$ cat config.mk
export PLATFORM = asap7
export DESIGN_NAME = demorgan_hold_timer
export DESIGN_NICKNAME = d
export VERILOG_FILES = /design/src/rtl/demorgan_hold_timer.sv
export SDC_FILE = /design/constraint.sdc
export NUM_CORES = 1
export LEC_CHECK = 0
export ABC_CLOCK_PERIOD_IN_PS = 190
export BUFFER_PORTS_ARGS = -buffer_cell BUFx2_ASAP7_75t_R
export CAP_MARGIN = 10
export CORE_AREA = 3 3 7.1 7.3
export CORNER = TC
export DETAILED_ROUTE_END_ITERATION = 16
export DIE_AREA = 0 0 10.1 10.3
export RECOVER_POWER = 25
export SYNTH_ARGS = -nofsm -noshare
export SYNTH_HDL_FRONTEND = slang
export SYNTH_SLANG_ARGS = --single-unit
export TNS_END_PERCENT = 1
$ cat constraint.sdc
# times in ps, capacitances in fF
create_clock -name clk -period 190 [get_ports clk]
set_clock_uncertainty 10 [all_clocks]
set_input_delay 38 -clock clk [delete_from_list [all_inputs] [get_ports clk]]
set_output_delay 38 -clock clk [all_outputs]
set_load 3 [all_outputs]
$ cat src/rtl/demorgan_hold_timer.sv
// Loadable down-counter that paces how long each
// stimulus vector is held before it is sampled.
module demorgan_hold_timer #(
    parameter int HOLD_CYCLES = 5
) (
    input  logic clk,
    input  logic rst_n,
    input  logic load,
    input  logic en,
    output logic tc
);

    localparam int CW = $clog2(HOLD_CYCLES + 1);
    localparam logic [CW-1:0] LOAD_VAL = CW'(HOLD_CYCLES - 1);

    logic [CW-1:0] cnt;

    always_ff @(posedge clk or negedge rst_n) begin
        if (!rst_n) begin
            cnt <= '0;
        end else if (load) begin
            cnt <= LOAD_VAL;
        end else if (en && cnt != '0) begin
            cnt <= cnt - 1'b1;
        end
    end

    assign tc = (cnt == '0);

endmodule

-- Word-level counts from Yosys, hierarchy flattened
Cells that the tools add are included.
- memory bits (writable): 0
- latch bits: 0
- logic and storage cells: 8
- bits in registers: 3
- memories kept: 0
- bits of input ports: 4
- output and inout port bits: 1
- bits in read-only memories: 0
- shifts and indexed selects: 0
- $mul: 0
- add/subtract/negate cells: 1
- magnitude comparators: 0
- equal/unequal tests: 0
- div/mod/pow operators: 0
- reduce and logical (&&, ||, !) cells: 4
- bitwise gates (word level): 0
- mux-type cells: 2
- operators by type and width (operator ; count):
    2-to-1 mux 3 bit ; 2
    logical NOT 3 bit ; 1
    nonzero test 3 bit ; 1
    subtractor 3 x 1 -> 3 bit (second input constant) ; 1
    nonzero test 2 bit ; 1
    logical AND 1 bit ; 1

-- Longest topological paths before layout
- depth in word-level cells: 4
- depth in mapped cells: 3

-- Worst setup path before layout
OpenSTA, ideal clock, no wires.
- path kind: register -> register
- start point: register cnt[0]
- end point: register cnt[1]
- period minus slack after synthesis: 155.4 ps
- arrival time: 123.5 ps
- stages on the path, launching flop included: 4
- setup time: 21.9 ps
- required time: 158.1 ps
- slack: 34.6 ps
- cells stage by stage: DFFASRHQNx1 NAND2x1 OR3x1 AOI21x1
- cells in the longest elaborated chain, start to end: 3
- RTL lines (element ; line ; source):
    start, declared ; 16 ; logic [CW-1:0] cnt;
    start signal, assigned ; 24 ; cnt <= cnt - 1'b1;
    subtractor 3 x 1 -> 3 bit or nonzero test 3 bit (tied branches) ; 24, 23 ;
    2-to-1 mux 3 bit or logical AND 1 bit (tied branches) ; 23 ; end else if (en && cnt != '0) begin
    2-to-1 mux 3 bit or nonzero test 2 bit (tied branches) ; -- ;
Parallel ways exist; a longest one is shown, timed or not. The select of a mux whose other input is x is not followed.
A chain may end at the register's enable or synchronous reset.

-- Final worst setup path
- start point: register cnt[2]
- end point: output tc
- cells in the longest elaborated chain, start to end: 1
- RTL lines (element ; line ; source):
    logical NOT 3 bit ; 28 ; assign tc = (cnt == '0);
    end, declared ; 10 ; output logic tc
No other way between the ends.

==> results.sh <==
export IMPL_grt_total_usage_pct=0.718
export IMPL_outcome="complete, no violations"
export IMPL_holdCritStartpoint="load"
export IMPL_finalHoldViolations=0
export IMPL_routabilityCongestion=0.430
export IMPL_m3_usage_pct=0.823
export IMPL_min_to="cnt[1]"
export IMPL_initial_core_util_pct=13.8
export IMPL_max_freq_mhz=5270
export IMPL_drive_gt1_share_pct=46.9
export IMPL_drv_slew=0
export IMPL_clk_latency_ps=34
export IMPL_grt_m2_usage_pct=1.31
export IMPL_area_delta_synth_final_pct=91.0
export IMPL_synthXorXnorAreaFrac_pct=0
export IMPL_worst_slack_ps=0.128
export IMPL_seq_area_frac_synth_pct=50.3
export IMPL_worst_setup_path_type="reg -> out"
export IMPL_synth_seq_cells=3
export IMPL_ios=5
export IMPL_worst_slew_margin_rel_pct=90.9
export IMPL_cts_buffers_inserted=3
export IMPL_finalCritPeriodShare_pct=99.9
export IMPL_hold_class="in -> reg"
export IMPL_wire_per_inst_microns=0.935
export IMPL_synthCells=16
export IMPL_p_per_area_nw_per_um2=14900
export IMPL_h_tree_depth=1
export IMPL_ff2ff_path_depth=4
export IMPL_layout_common_cells="BUFx2, BUFx3, DFFASRHQNx1, TIEHIx1"
export IMPL_path_max_fanout=2
export IMPL_final_common_cell="BUFx2"
export IMPL_num_rows=15
export IMPL_avgSynthCellArea_sq_um=0.141
export IMPL_clkTransAtPathRegs_ps=10
export IMPL_startpoint_type="flop"
export IMPL_first_pass_iters=1
export IMPL_vias=204
export IMPL_dieWidth_microns=10.1
export IMPL_antenna_cells=0
export IMPL_ys_warn_count=1
export IMPL_fin_crit_ps=190
export IMPL_synth_comb_area_leader="compound AO/OA/AOI/OAI gates"
export IMPL_max_cap_viol_count=0
export IMPL_nFillCells=100
export IMPL_largest_register_ffs=3
export IMPL_clockBufferDepth=2
export IMPL_synthDistinctLibCells=10
export IMPL_arrival_ps=142
export IMPL_die_area_sq_um=104
export IMPL_viasPerCell=3.29
export IMPL_grt_overflow_total=0
export IMPL_yosys_area_share_adder_pct=0
export IMPL_clock_sinks=3
export IMPL_cp_end_kind="output pin"
export IMPL_root_buffer="BUFx2"
export IMPL_syn_cell_area_sq_um=2.26
export IMPL_fin_nets=37
export IMPL_post_place_ws_ps=19.7
export IMPL_grtUsagem4_pct=1.18
export IMPL_whs_path_depth=2
export IMPL_rsz0062_at_grt="yes"
export IMPL_grt_pass1_vias=205
export IMPL_rr_startpoint="cnt[2]"
export IMPL_chipHeight_microns=10.3
export IMPL_regArea_sq_um=1.14
export IMPL_drt_iter0_drc=0
export IMPL_leakage_nw=2.72
export IMPL_grt_max_degree=5
export IMPL_hold_slack_ps=7.07
export IMPL_core_area_sq_um=16.4
export IMPL_grt_pass1_wl_microns=84
export IMPL_synth_compound_area_share_pct=23.2
export IMPL_worstMarginPinSlew_ps=29.3
export IMPL_ff2ff_setup_slack_ps=16
export IMPL_drt_total_wl_microns=58
export IMPL_dp_hpwl_microns=40.8
export IMPL_port_buffers=4
export IMPL_largest_register="cnt"
export IMPL_ir_worst_vdd_v=0.00220
export IMPL_busiest_layer="M2"
export IMPL_synth_simple_area_share_pct=20.6
export IMPL_multi_input_area_sq_um=0.991
export IMPL_reg_top3="cnt (3)"
export IMPL_critPathLaunch="cnt[2]"
export IMPL_antenna_left=0
export IMPL_r2r_end="cnt[1]"
export IMPL_crit_required_ps=142
export IMPL_drc_errors=0
export IMPL_cts_tree="built"
export IMPL_setup_viol=0
## power breakdown
group | total (mW) | internal [mW] | switching [mW] | leakage, nW
Combinational | 0.0160 | 0.00871 | 0.00733 | 1.94
Sequential | 0.0173 | 0.0163 | 0.00102 | 0.507
Clock | 0.0310 | 0.0210 | 0.0100 | 0.273
Total | 0.0644 | 0.0460 | 0.0184 | 2.72
## per-stage QoR
| step | power, mW | cell area [sq um] | utilization (%) | setup TNS [ps] | instances |
|---|---|---|---|---|---|
| after CTS | 0.0639 | 4.23 | 25.8 | -0.0949 | 61 |
| after global placement | 0.0291 | 3.51 | 21.4 | 0 | 52 |
| after detailed placement | 0.0291 | 3.51 | 21.4 | 0 | 52 |
| after global routing | 0.0664 | 4.32 | 26.3 | -3.52 | 62 |
| after floorplan | 0.0257 | 2.35 | - | 0 | 18 |
| final | 0.0644 | 4.32 | 26.3 | 0 | 62 |
## cell type report
| class | count | share of cell area, % |
|---|---|---|
| clock buffer | 4 | 6.76 |
| inverter | 2 | 2.03 |
| multi-input combinational | 10 | 23.0 |
| sequential | 3 | 26.4 |
| tap | 30 | 20.3 |
| tie | 3 | 3.04 |
| timing repair buffer | 10 | 18.6 |
## worst max-delay path by stage
| stage | to | cells past startpoint |
|---|---|---|
| 4_1_cts | tc | 2 |
| 3_3_place_gp | tc | 2 |
| 5_1_grt | tc | 2 |
| 3_5_place_dp | tc | 2 |
| 2_1_floorplan | cnt[1] | 3 |
| 6_report | tc | 2 |
## synthesized netlist by cell type (all sizes together)
cell       n  area (sq um)
OR3        1        0.0875
AOI21      2         0.233
AND3       2         0.175
INV        2        0.0875
OAI21      1         0.117
NAND2      1        0.0875
AO21       2         0.175
OR2        1         0.117
DFFASRHQN  3          1.14
TIEHI      1        0.0437
## cells by family after synthesis
| logic type | Yosys count |
|---|---|
| DFF | 3 |
| buffers and inverters | 2 |
| AOI/OAI and AO/OA | 5 |
| and+or+nand+nor | 5 |
| other | 1 |
## routing by layer
metal | up-vias | wire (microns)
M2 | 110 | 24
M4 | 3 | 9
M5 | 0 | 3
M3 | 10 | 20
M6 | 0 | 0
M1 | 81 | -
M7 | - | 0
## worst max-delay path: stages (launching register included)
cell         delay, ps
DFFASRHQNx1         59
AND3x1              27
BUFx3               21
## repair_timing
| action | in CTS | in global routing |
|---|---|---|
| hold buffers | 2 | 0 |
| endpoints found under the setup margin | 1 | 1 |
| gates resized for setup | 1 | 0 |
| setup buffers | 3 | 1 |
| pin swaps | 1 | 0 |
| endpoints found under the hold margin | 3 | 0 |
No activity file was read; power rests on OpenSTA's default activity.
